<file path="config.mk">
export PLATFORM = ihp-sg13g2
export DESIGN_NAME = add_sub_man_align
export DESIGN_NICKNAME = d
export VERILOG_FILES = /design/src/rtl/add_sub_man_align.sv
export SDC_FILE = /design/constraint.sdc
export NUM_CORES = 1
export LEC_CHECK = 0
export ABC_AREA = 1
export BUFFER_PORTS_ARGS = -buffer_cell sg13g2_buf_1
export CORE_ASPECT_RATIO = 0.6
export CORE_MARGIN = 25
export CORE_UTILIZATION = 49
export CTS_CLUSTER_DIAMETER = 30
export DETAILED_ROUTE_END_ITERATION = 12
export GPL_TIMING_DRIVEN = 0
export PLACE_DENSITY = 0.8
export SLEW_MARGIN = 25
export SYNTH_ARGS = -nofsm -noshare
export SYNTH_HDL_FRONTEND = slang
export SYNTH_SLANG_ARGS = --single-unit
</file>
<file path="constraint.sdc">
create_clock -name i_clk -period 2.2 [get_ports i_clk]
set_input_delay 0.11 -clock i_clk [delete_from_list [all_inputs] [get_ports i_clk]]
set_output_delay 0.11 -clock i_clk [all_outputs]
set_load 0.03 [all_outputs]
</file>
<file path="src/rtl/add_sub_man_align.sv">
// Mantissa alignment stage of the FPU add/sub datapath: right-shifts the smaller
// mantissa by the exponent difference and appends guard/round/sticky bits.
module add_sub_man_align #(
    parameter int SIZE_MAN = 24,
    parameter int SIZE_EXP = 8
) (
    input  logic                  i_clk,
    input  logic                  i_rst_n,
    input  logic                  i_valid,
    output logic                  o_ready,
    input  logic [SIZE_MAN-1:0]   i_man_min,
    input  logic [SIZE_MAN-1:0]   i_man_max,
    input  logic [SIZE_EXP-1:0]   i_exp_diff,
    input  logic [SIZE_EXP-1:0]   i_exp_max,
    input  logic                  i_sign,
    input  logic                  i_eff_sub,
    output logic                  o_valid,
    input  logic                  i_ready,
    output logic [SIZE_MAN+2:0]   o_man_max,
    output logic [SIZE_MAN+2:0]   o_man_min,
    output logic [SIZE_EXP-1:0]   o_exp_max,
    output logic                  o_sign,
    output logic                  o_eff_sub
);

    localparam int          W   = SIZE_MAN + 3;
    localparam logic [31:0] W_U = 32'(W);

    // OR of the bits of val that a right shift by amt pushes out.
    function automatic logic lost_or(input logic [W-1:0] val, input logic [31:0] amt);
        logic [W-1:0] mask;
        mask = ~({W{1'b1}} << amt);
        return |(val & mask);
    endfunction

    // Right shift that folds every shifted-out bit into the sticky position.
    function automatic logic [W-1:0] shift_sticky(input logic [W-1:0] val, input logic [31:0] amt);
        logic [W-1:0] res;
        res    = val >> amt;
        res[0] = res[0] | lost_or(val, amt);
        return res;
    endfunction

    logic                adv1_s, adv2_s;
    logic [W-1:0]        ext_man_s, s1_man_d_s, s2_man_d_s;
    logic [SIZE_EXP-1:0] coarse_s;
    logic                sat_s;

    logic                s1_valid_r, s1_sat_r, s1_sign_r, s1_eff_sub_r;
    logic [1:0]          s1_fine_r;
    logic [W-1:0]        s1_man_min_r, s1_man_max_r;
    logic [SIZE_EXP-1:0] s1_exp_max_r;

    logic                s2_valid_r, s2_sign_r, s2_eff_sub_r;
    logic [W-1:0]        s2_man_min_r, s2_man_max_r;
    logic [SIZE_EXP-1:0] s2_exp_max_r;

    // Stall logic: a stage advances when it is empty or the stage below advances.
    always_comb begin
        adv2_s  = ~s2_valid_r | i_ready;
        adv1_s  = ~s1_valid_r | adv2_s;
        o_ready = adv1_s;
    end

    // Coarse shift by a multiple of 4; shifts of W or more collapse to a lone sticky bit.
    always_comb begin
        ext_man_s = {i_man_min, 3'b000};
        coarse_s  = {i_exp_diff[SIZE_EXP-1:2], 2'b00};
        sat_s     = (32'(i_exp_diff) >= W_U);
        if (sat_s) begin
            s1_man_d_s = {{(W-1){1'b0}}, |i_man_min};
        end else begin
            s1_man_d_s = shift_sticky(ext_man_s, 32'(coarse_s));
        end
    end

    // Residual shift of 0-3; the coarse sticky already sits in bit 0 and is re-folded.
    always_comb begin
        if (s1_sat_r) begin
            s2_man_d_s = s1_man_min_r;
        end else begin
            s2_man_d_s = shift_sticky(s1_man_min_r, 32'(s1_fine_r));
        end
    end

    // Stage 1 registers.
    always_ff @(posedge i_clk or negedge i_rst_n) begin
        if (!i_rst_n) begin
            s1_valid_r   <= 1'b0;
            s1_sat_r     <= 1'b0;
            s1_fine_r    <= 2'b00;
            s1_man_min_r <= {W{1'b0}};
            s1_man_max_r <= {W{1'b0}};
            s1_exp_max_r <= {SIZE_EXP{1'b0}};
            s1_sign_r    <= 1'b0;
            s1_eff_sub_r <= 1'b0;
        end else if (adv1_s) begin
            s1_valid_r <= i_valid;
            if (i_valid) begin
                s1_sat_r     <= sat_s;
                s1_fine_r    <= i_exp_diff[1:0];
                s1_man_min_r <= s1_man_d_s;
                s1_man_max_r <= {i_man_max, 3'b000};
                s1_exp_max_r <= i_exp_max;
                s1_sign_r    <= i_sign;
                s1_eff_sub_r <= i_eff_sub;
            end
        end
    end

    // Stage 2 registers drive the outputs directly.
    always_ff @(posedge i_clk or negedge i_rst_n) begin
        if (!i_rst_n) begin
            s2_valid_r   <= 1'b0;
            s2_man_min_r <= {W{1'b0}};
            s2_man_max_r <= {W{1'b0}};
            s2_exp_max_r <= {SIZE_EXP{1'b0}};
            s2_sign_r    <= 1'b0;
            s2_eff_sub_r <= 1'b0;
        end else if (adv2_s) begin
            s2_valid_r <= s1_valid_r;
            if (s1_valid_r) begin
                s2_man_min_r <= s2_man_d_s;
                s2_man_max_r <= s1_man_max_r;
                s2_exp_max_r <= s1_exp_max_r;
                s2_sign_r    <= s1_sign_r;
                s2_eff_sub_r <= s1_eff_sub_r;
            end
        end
    end

    assign o_valid   = s2_valid_r;
    assign o_man_min = s2_man_min_r;
    assign o_man_max = s2_man_max_r;
    assign o_exp_max = s2_exp_max_r;
    assign o_sign    = s2_sign_r;
    assign o_eff_sub = s2_eff_sub_r;

endmodule

</file>
==> results.txt, run 1 <==
power per cell area -> 531.6 nW/um2
total number of yosys warnings -> 1
DRC violations left -> 0
total CTS buffers -> 49
area leader, netlist -> dfrbpq_1
largest net degree at the start of global routing -> 17
Final Cycle Share -> 0.8233
Filler cells -> 1176
initial drt markers -> 540
LEAKAGE -> 604.2 nW
Worst Tran Pin Value -> 347.1 ps
Finish-stage setup viols -> 0
min-delay src -> i_exp_diff[0]
CP most frequent cell -> buf_1
row count -> 31
first-pass GRT wire length -> 48.07 mm
core area -> 23290 um2
clock latency on the worst-skew pair -> 360 ps
failing checks -> max-fanout violations
clock tree from TritonCTS -> built
Post-synth top flop -> dfrbpq_1
final core occ -> 0.6581
Synth top area share -> 0.5320
final net count -> 1141
IR drop worst, VDD -> 20330 uV
Routed Antenna Nets -> 0
reg2reg end -> s1_man_max_r[3]
gr usage total -> 0.09975
I/O Pins -> 136
Crit Path Max Fanout -> 8
Cell Chain, Critical Path -> dlygate4sd3_1, buf_1, inv_1, nand3_1, nand2_1, buf_4, buf_1, buf_4, buf_1, buf_2, buf_1, a21oi_1
outcome -> finished with violations
RSZ-0062 raised after global routing -> false
worst reg-to-reg setup slack -> 430 ps
drt via density -> 6.075
Worst Hold End -> s1_fine_r[0]
number of synthesized register bits -> 127
Period minus WS final -> 1811 ps
Syn Inst Count -> 778
Worst path slowest cell -> dlygate4sd3_1
CTS clk-pin slew, worst paths -> 20 ps
hold slack -> 22.33 ps
n_taps -> 0
Syn-to-layout area delta -> 31.03%
Setup crit start -> i_ready
gpl congestion -> 0.5492
synth unique cells -> 28
Min-Delay Path Depth -> 3
Post-Place Cell Area -> 13160 um2
Arrival @ worst endpoint -> 2040 ps
Overall Power -> 0.008146 W
Starting Density -> 0.5023
Top Family by Delay on Critical Path -> buffers and inverters
Inst Count DP -> 980
worst r2r src -> o_valid
Crit path required time -> 2430 ps
share of cells above drive strength 1 -> 0.08505
IO Port Bufs -> 130
Final Instance Area -> 15320 um2
clk_skew -> 17.11 ps
Reg2Reg Depth -> 9
Startpoint Class -> input port
Post-Layout Cell Count -> 1070
count of pins over their slew limit -> 0
TritonRoute pass-1 iters -> 5
worst path bufs/invs -> 9
clk sinks -> 127
Post-Syn Area per Cell -> 15.03 um2
Area contributors post-synth -> dfrbpq_1 53%, o21ai_1 8.2%, nand2_1 7.6%, a21oi_1 5.5%, inv_1 5.3%
wire per inst -> 29.58 um
sequential element share of the synthesized area -> 0.5320
critical path endpoint category -> flop
grt ovf -> 0
Ant. Diodes -> 0
die extent in y -> 169.7 um
final hold vios -> 0
post-synthesis cell area -> 11700 um2
Post-synth top cells -> 127 x dfrbpq_1, 123 x nand2_1, 113 x inv_1
Crit Path Class -> input port to flop
final wirelength -> 31.66 mm
most frequent cell after synthesis -> dfrbpq_1
Die X-Extent -> 249.5 um
slowest stage delay, CP -> 360 ps
H-Tree Depth -> 5
Rel. slew slack -> 0.8616
postcts setup bufs -> 0
antenna violations before repair -> 0
vias -> 6500
Hold WC Path Type -> input port to flop
Die ar. -> 42320 um2
vias in the first global route -> 6832
Max clock buf depth -> 3
Max-cap violations -> 0
Final HPWL DP -> 25.27 mm
max-fanout violation count -> 1
root buf cell -> buf_8
FMAX -> 552.1 MHz
[power by group]
part	switching, W	internal, W	total [W]
clock network	0.000866	0.00215	0.00302
logic	0.000915	0.000410	0.00133
registers	0.000134	0.00367	0.00380
total	0.00191	0.00623	0.00815
[cell type report]
class | count | area, um2 | area share
buffer | 52 | 517.1 | 0.03374
clock buffer | 49 | 1504 | 0.09815
clock inverter | 1 | 5.443 | 0.0003552
inverter | 114 | 626.0 | 0.04085
multi-input combinational | 484 | 4324 | 0.2821
sequential | 127 | 6222 | 0.4060
tie | 3 | 21.77 | 0.001421
timing repair buffer | 240 | 2105 | 0.1373
[worst max-delay path by stage]
stage / to / slack [ps] / depth (start not counted)
5_1_grt: s1_fine_r[0] / 200 / 12
6_report: s1_man_max_r[3] / 390 / 12
3_3_place_gp: o_man_min[16] / -1090 / 1
4_1_cts: s1_man_max_r[3] / 350 / 12
3_5_place_dp: s1_man_max_r[3] / 360 / 11
2_1_floorplan: s1_sat_r / 1000 / 6
[routing by layer]
| layer | vias up | GRT usage | wire length [um] |
|---|---|---|---|
| Metal2 | 2974 | 0.2172 | 14440 |
| Metal4 | 25 | 0.0003107 | 1012 |
| Metal3 | 241 | 0.1829 | 15930 |
| Metal5 | - | 0.001392 | 273 |
| Metal1 | 3260 | - | - |
[placed cells by master, fill, tap and decap left out, types with 35 or more instances in the layout]
master         synthesis  final
buf_1                 23    223
dfrbpq_1             127    127
nand2_1              123    123
inv_1                113    114
o21ai_1              106    106
a21oi_1               71     71
nor2_1                56     56
a22oi_1               47     47
dlygate4sd3_1          0     40
buf_8                  2     35
[timing repair]
action,CTS,global route
hold endpoints to repair,41,0
hold buffers,40,0
gates resized for setup,0,0
[tightest hold or removal path, stage by stage]
cell     delay, ps
buf_1           90
nor2_1          90
a21oi_1         40
[flip-flops by register name, summed over array words and instances (netlist names)]
name / cells
o_sign: 1
s1_man_min_r: 27
o_valid: 1
s1_valid_r: 1
s1_sign_r: 1
s1_exp_max_r: 8
o_exp_max: 8
s1_man_max_r: 24
o_man_max: 24
s1_fine_r: 2
o_man_min: 27
o_eff_sub: 1
s1_eff_sub_r: 1
s1_sat_r: 1
[kinds of logic (layout without fill, tap and decap cells)]
family,count (synthesis),count (layout),share of synthesized area
mux,11,11,0.01707
flops,127,127,0.5320
buf+inv,166,456,0.09775
simple gates,244,244,0.1657
compound gates,229,229,0.1868
other cells,1,3,0.0006206
[stage by stage]
stage               setup WS, ps  TNS, ps
floorplan                   1000        0
global placement           -1089  -132100
detailed placement         358.9        0
CTS                        348.2        0
global route               195.5        0
finish                     388.6        0
Note: power is estimated with default switching activity, not from simulation.
==> run 2, diff against run 1 <==
==> constraint.sdc (replaced) <==
create_clock -name i_clk -period 1.9 [get_ports i_clk]
set_input_delay 0.095 -clock i_clk [delete_from_list [all_inputs] [get_ports i_clk]]
set_output_delay 0.095 -clock i_clk [all_outputs]
set_load 0.03 [all_outputs]
==> run 2 against run 1 <==
Effect of this change: the run still ends with max-fanout violations unresolved; worst setup slack got worse by 180 ps; total power rose by 16%; utilization rose by 0.078 points; clock skew rose by 0.58 ps; clock power rose by 16%; design area rose by 0.12%; first-iteration DRC count did not move; register-to-register slack got worse by 190 ps; final cell count barely moved; sequential power rose by 16%; non-clock buffer count rose by 1; critical path type unchanged; largest cell class unchanged; largest power group unchanged.
==> results.txt, run 2 (same netlist as run 1, synthesis figures left out) <==
outcome -> finished with violations
failing checks -> max-fanout violations
worst r2r src -> o_valid
initial drt markers -> 540 (unchanged)
Worst Tran Pin Value -> 314.1 ps (-33.00 ps)
Finish-stage setup viols -> 0 (unchanged)
Final Cycle Share -> 0.8901
max-fanout violation count -> 1 (unchanged)
vias in the first global route -> 6835 (+0.044%)
setup_tns -> 0 ps (unchanged)
Filler cells -> 1174 (-0.17%)
Starting Density -> 0.5023 (unchanged)
LEAKAGE -> 603.5 nW (-0.12%)
clock tree from TritonCTS -> built
WL Metal3 -> 15.99 mm (+0.41%)
clk sinks -> 127 (unchanged)
I/O Pins -> 136 (unchanged)
GR Layer Usage Metal4 -> 0.0003107 (unchanged)
count of pins over their slew limit -> 0 (unchanged)
total CTS buffers -> 49 (unchanged)
postcts setup bufs -> 0 (unchanged)
wire per inst -> 29.60 um (about the same)
Crit Path Max Fanout -> 8 (unchanged)
Syn-to-layout area delta -> 31.18%
RSZ-0062 raised after global routing -> false
hold slack -> 37.36 ps (+15.03 ps)
Inst Count DP -> 980 (unchanged)
worst setup margin -> 208.9 ps (-179.8 ps)
Startpoint Class -> input port
gpl congestion -> 0.5492 (unchanged)
n_taps -> 0 (unchanged)
TritonRoute pass-1 iters -> 5 (unchanged)
root buf cell -> buf_8
Metal2 Resource Use GR -> 0.2174 (about the same)
GR peak layer -> Metal2
Post-Layout Cell Count -> 1071 (+0.093%)
power per cell area -> 614.9 nW/um2 (+16%)
Rel. slew slack -> 0.8747 (+0.01316)
most frequent cells in the layout -> 222 x buf_1, 127 x dfrbpq_1, 123 x nand2_1
min-delay src -> i_man_min[21]
final wirelength -> 31.71 mm (+0.16%)
Final HPWL DP -> 25.27 mm (unchanged)
FMAX -> 591.3 MHz
Arrival @ worst endpoint -> 1920 ps (-120 ps)
vias -> 6524 (+0.37%)
IR drop worst, VDD -> 23540 uV (+16%)
Period minus WS final -> 1691 ps
gr usage total -> 0.09980 (about the same)
Die X-Extent -> 249.5 um (unchanged)
Hold WC Path Type -> input port to flop
Crit Path Class -> input port to flop
Setup crit start -> i_ready
Crit path required time -> 2130 ps (-300 ps)
clock latency on the worst-skew pair -> 370 ps (about the same)
Max clock buf depth -> 3 (unchanged)
core area -> 23290 um2 (unchanged)
Ant. Diodes -> 0 (unchanged)
Metal2 WL -> 14.39 mm (-0.34%)
Routed Antenna Nets -> 0 (unchanged)
antenna violations before repair -> 0 (unchanged)
final hold vios -> 0 (unchanged)
row count -> 31 (unchanged)
IO Port Bufs -> 130 (unchanged)
first-pass GRT wire length -> 48.10 mm (about the same)
Max-cap violations -> 0 (unchanged)
share of cells above drive strength 1 -> 0.08590 (+0.0008543)
critical path endpoint category -> flop
Die ar. -> 42320 um2 (unchanged)
final net count -> 1142 (+0.088%)
setup slack at placement -> 73.94 ps (-285.0 ps)
DRC violations left -> 0 (unchanged)
clk_skew -> 17.69 ps (+0.5823 ps)
grt ovf -> 0 (unchanged)
most common cell after layout, fill and taps aside -> buf_1
H-Tree Depth -> 5 (unchanged)
largest net degree at the start of global routing -> 17 (unchanged)
wire length on Metal4 -> 1.100 mm (+8.7%)
Metal3 usage -> 0.1829 (unchanged)
CTS clk-pin slew, worst paths -> 20 ps (about the same)
die extent in y -> 169.7 um (unchanged)
drt via density -> 6.092 (+0.28%)
==> run 2: changes by cell type in the layout (fill, tap and decap cells not counted) <==
cell / delta
dlygate4sd3_1: +1
buf_1: -1
buf_2: +1
==> run 2: critical path, stage by stage <==
cell and delay, ps:
dlygate4sd3_1 360, buf_1 70, inv_1 60, nand3_1 190, nand2_1 80, buf_4 110, buf_1 180, buf_4 170
buf_2 160, buf_2 120, buf_1 190, a21oi_1 120
==> run 2: routing by layer <==
metal / vias to the layer above / part of all wire
Metal1: 3261 / -
Metal2: 2988 / 0.45
Metal3: 257 / 0.50
Metal4: 18 / 0.035
Metal5: - / 0.0069
==> run 2: metrics by stage <==
step / utilization / instance area [um2] / power, W
after floorplan: - / 11710 / 0.005293
after detailed placement: 0.5652 / 13160 / 0.005911
after global routing: 0.6589 / 15340 / 0.009783
after CTS: 0.6588 / 15340 / 0.009457
final: 0.6589 / 15340 / 0.009434
after global placement: 0.5434 / 12650 / 0.005824
==> run 2: power breakdown <==
group / internal (W) / total (W) / switching [W]
logic: 0.000476 / 0.00154 / 0.00106
clock network: 0.00249 / 0.00349 / 0.00100
registers: 0.00425 / 0.00440 / 0.000155
total: 0.00722 / 0.00943 / 0.00222
==> run 2: what timing repair did <==
action	in CTS	in global routing
hold buffers	41	0
resized for setup	0	1
endpoints found under the setup margin	0	22
endpoints found under the hold margin	45	0
==> run 2: final timing paths <==
check | endpoint | slack (ps) | depth (start not counted)
setup / recovery | s1_man_max_r[3] | 210 | 12
setup reg to reg | s1_man_max_r[3] | 240 | 9
hold reg to reg | o_man_max[3] | 290 | 2
max in group asynchronous | s1_man_max_r[6] | 1030 | 5
hold / removal | s1_man_min_r[24] | 40 | 3
min in group asynchronous | s1_man_min_r[7] | 160 | 2
==> run 2: final cells by class <==
type,instances,area [um2],area share
flip-flops and latches,127,6222,0.4055
multi-input cells,484,4324,0.2818
repair buffers,241,2123,0.1384
clock buffers,49,1504,0.09804
inverters,114,626.0,0.04080
plain buffers,52,517.1,0.03370
tie cells,3,21.77,0.001419
clock inverters,1,5.443,0.0003548
==> run 3, diff against run 2 <==
--- a/config.mk
+++ b/config.mk
@@ -7,13 +7,15 @@
 export LEC_CHECK = 0
 export ABC_AREA = 1
 export BUFFER_PORTS_ARGS = -buffer_cell sg13g2_buf_1
+export CELL_PAD_IN_SITES_DETAIL_PLACEMENT = 1
+export CELL_PAD_IN_SITES_GLOBAL_PLACEMENT = 2
 export CORE_ASPECT_RATIO = 0.6
 export CORE_MARGIN = 25
-export CORE_UTILIZATION = 49
+export CORE_UTILIZATION = 36
 export CTS_CLUSTER_DIAMETER = 30
 export DETAILED_ROUTE_END_ITERATION = 12
 export GPL_TIMING_DRIVEN = 0
-export PLACE_DENSITY = 0.8
+export PLACE_DENSITY = 0.9
 export SLEW_MARGIN = 25
 export SYNTH_ARGS = -nofsm -noshare
 export SYNTH_HDL_FRONTEND = slang
==> run 3 against run 2 <==
Effect of this change: the run still ends with max-fanout violations unresolved; global-route usage is 1.2 points lower; sequential share of layout area stayed put; flip-flop and latch count stayed put; total power is 0.85% higher; maximum frequency is 1.3% lower; wire length is 13% higher; clock power hardly changed; first-iteration DRC count is 25% lower; sequential power hardly changed; combinational power is 3% higher.
==> results.txt, run 3 (same netlist as run 1, synthesis figures left out) <==
worst setup margin -> 186.6 ps (-22.31 ps)
Syn-to-layout area delta -> 31.18% (unchanged)
slowest stage delay, CP -> 260 ps (-100 ps)
Overall Power -> 0.009514 W (+0.85%)
TritonRoute pass-1 iters -> 4 (-1)
die extent in y -> 189.6 um (+12%)
Routed Antenna Nets -> 0 (unchanged)
n_taps -> 0 (unchanged)
wire per inst -> 33.33 um (+13%)
antenna violations before repair -> 0 (unchanged)
Ant. Diodes -> 0 (unchanged)
Hold WC Path Type -> input port to flop
clock latency on the worst-skew pair -> 370 ps (about the same)
worst reg-to-reg setup slack -> 190 ps (-50 ps)
vias -> 6429 (-1.5%)
Starting Density -> 0.3707 (-0.1315)
vias in the first global route -> 7076 (+3.5%)
core area -> 31550 um2 (+35%)
max-fanout violation count -> 1 (unchanged)
Period minus WS final -> 1713 ps (+22.31 ps)
most common cell after layout, fill and taps aside -> buf_1
critical path endpoint category -> flop
Cell Chain, Critical Path -> nand2_1, nand2_1, buf_2, buf_1, buf_2, buf_1, buf_2, buf_1, o21ai_1
gr usage total -> 0.08746 (-0.01233)
final core occ -> 0.4863 (-0.1726)
RSZ-0062 raised after global routing -> false
Max-cap violations -> 0 (unchanged)
outcome -> finished with violations
Worst path slowest cell -> buf_1
largest net degree at the start of global routing -> 17 (unchanged)
count of pins over their slew limit -> 0 (unchanged)
IR drop worst, VDD -> 6555 uV (-72%)
H-Tree Depth -> 5 (unchanged)
failing checks -> max-fanout violations
register area -> 6222 um2 (unchanged)
Final Cycle Share -> 0.9018 (+0.01174)
Max clock buf depth -> 3 (unchanged)
drt via density -> 6.003 (-1.5%)
Startpoint Class -> flop
worst path bufs/invs -> 6 (-3)
clock tree from TritonCTS -> built
I/O Pins -> 136 (unchanged)
Finish-stage setup viols -> 0 (unchanged)
share of cells above drive strength 1 -> 0.08590 (unchanged)
Crit Path Class -> flop to flop
postcts setup bufs -> 0 (unchanged)
Final HPWL DP -> 28.20 mm (+12%)
Rel. slew slack -> 0.8817 (+0.007009)
most frequent cells in the layout -> 222 x buf_1, 127 x dfrbpq_1, 123 x nand2_1
Die X-Extent -> 282.7 um (+13%)
Crit path required time -> 2140 ps (about the same)
Worst Tran Pin Value -> 296.5 ps (-17.57 ps)
clk sinks -> 127 (unchanged)
setup_tns -> 0 ps (unchanged)
final net count -> 1142 (unchanged)
DRC violations left -> 0 (unchanged)
LEAKAGE -> 1009 nW (+67%)
hold slack -> 21.17 ps (-16.19 ps)
setup slack at placement -> 67.83 ps (-6.108 ps)
multi-input logic area -> 4324 um2 (unchanged)
Top Family by Delay on Critical Path -> buffers and inverters
final wirelength -> 35.70 mm (+13%)
grt ovf -> 0 (unchanged)
first-pass GRT wire length -> 53.24 mm (+11%)
power per cell area -> 620.1 nW/um2 (+0.85%)
FMAX -> 583.6 MHz (-1.3%)
total CTS buffers -> 49 (unchanged)
gpl congestion -> 0.5268 (-4.1%)
IO Port Bufs -> 130 (unchanged)
Crit Path Max Fanout -> 8 (unchanged)
root buf cell -> buf_8
Arrival @ worst endpoint -> 1950 ps (+30 ps)
row count -> 36 (+16%)
clk_skew -> 6.408 ps (-11.28 ps)
final hold vios -> 0 (unchanged)
initial drt markers -> 403 (-25%)
Die ar. -> 53600 um2 (+27%)
Filler cells -> 2196 (+87%)
CTS clk-pin slew, worst paths -> 20 ps (about the same)
==> run 3: cell counts in the layout (fill, tap and decap cells not counted) <==
Identical to the previous run, type by type.
==> run 3: path summary, 6_finish.rpt <==
path	startpoint	endpoint	cells past startpoint
max in group asynchronous	i_rst_n	o_man_min[22]	5
hold / removal	i_man_min[22]	s1_man_min_r[25]	3
min in group asynchronous	i_rst_n	s1_man_max_r[15]	3
hold reg to reg	o_man_max[10]	o_man_max[10]	2
setup reg to reg	o_valid	o_man_max[13]	9
setup / recovery	o_valid	o_man_max[13]	9
==> run 3: area by class of cell <==
class / count / area share
Buffer: 52 / 0.03370
Clock buffer: 49 / 0.09804
Clock inverter: 1 / 0.0003548
Inverter: 114 / 0.04080
Multi-Input combinational cell: 484 / 0.2818
Sequential cell: 127 / 0.4055
Tie cell: 3 / 0.001419
Timing Repair Buffer: 241 / 0.1384
==> run 3: tightest hold or removal path: stages <==
cell	delay (ps)
buf_1	110
nand3_1	90
o21ai_1	50
==> run 3: where the power goes <==
group	total, W	internal [W]	switching [W]
clock network	0.00352	0.00249	0.00103
registers	0.00441	0.00425	0.000161
logic	0.00158	0.000477	0.00111
==> run 3: repair_timing <==
| item | CTS | global route |
|---|---|---|
| resized for setup | 0 | 1 |
| hold endpoints to repair | 43 | 0 |
| setup endpoints to repair | 0 | 24 |
| hold buffers | 41 | 0 |
==> run 3: metrics by stage <==
| step | cell area (um2) | instances |
|---|---|---|
| floorplan | 11710 | 780 |
| global placement | 12650 | 910 |
| detailed placement | 13160 | 980 |
| CTS | 15340 | 1071 |
| global route | 15340 | 1071 |
| finish | 15340 | 1071 |
==> run 3: metal layers <==
metal | track usage | up-vias | wire (um)
Metal1 | - | 3262 | -
Metal2 | 0.1905 | 3061 | 17000
Metal3 | 0.1617 | 100 | 17950
Metal4 | 0 | 6 | 669
Metal5 | 0 | - | 74
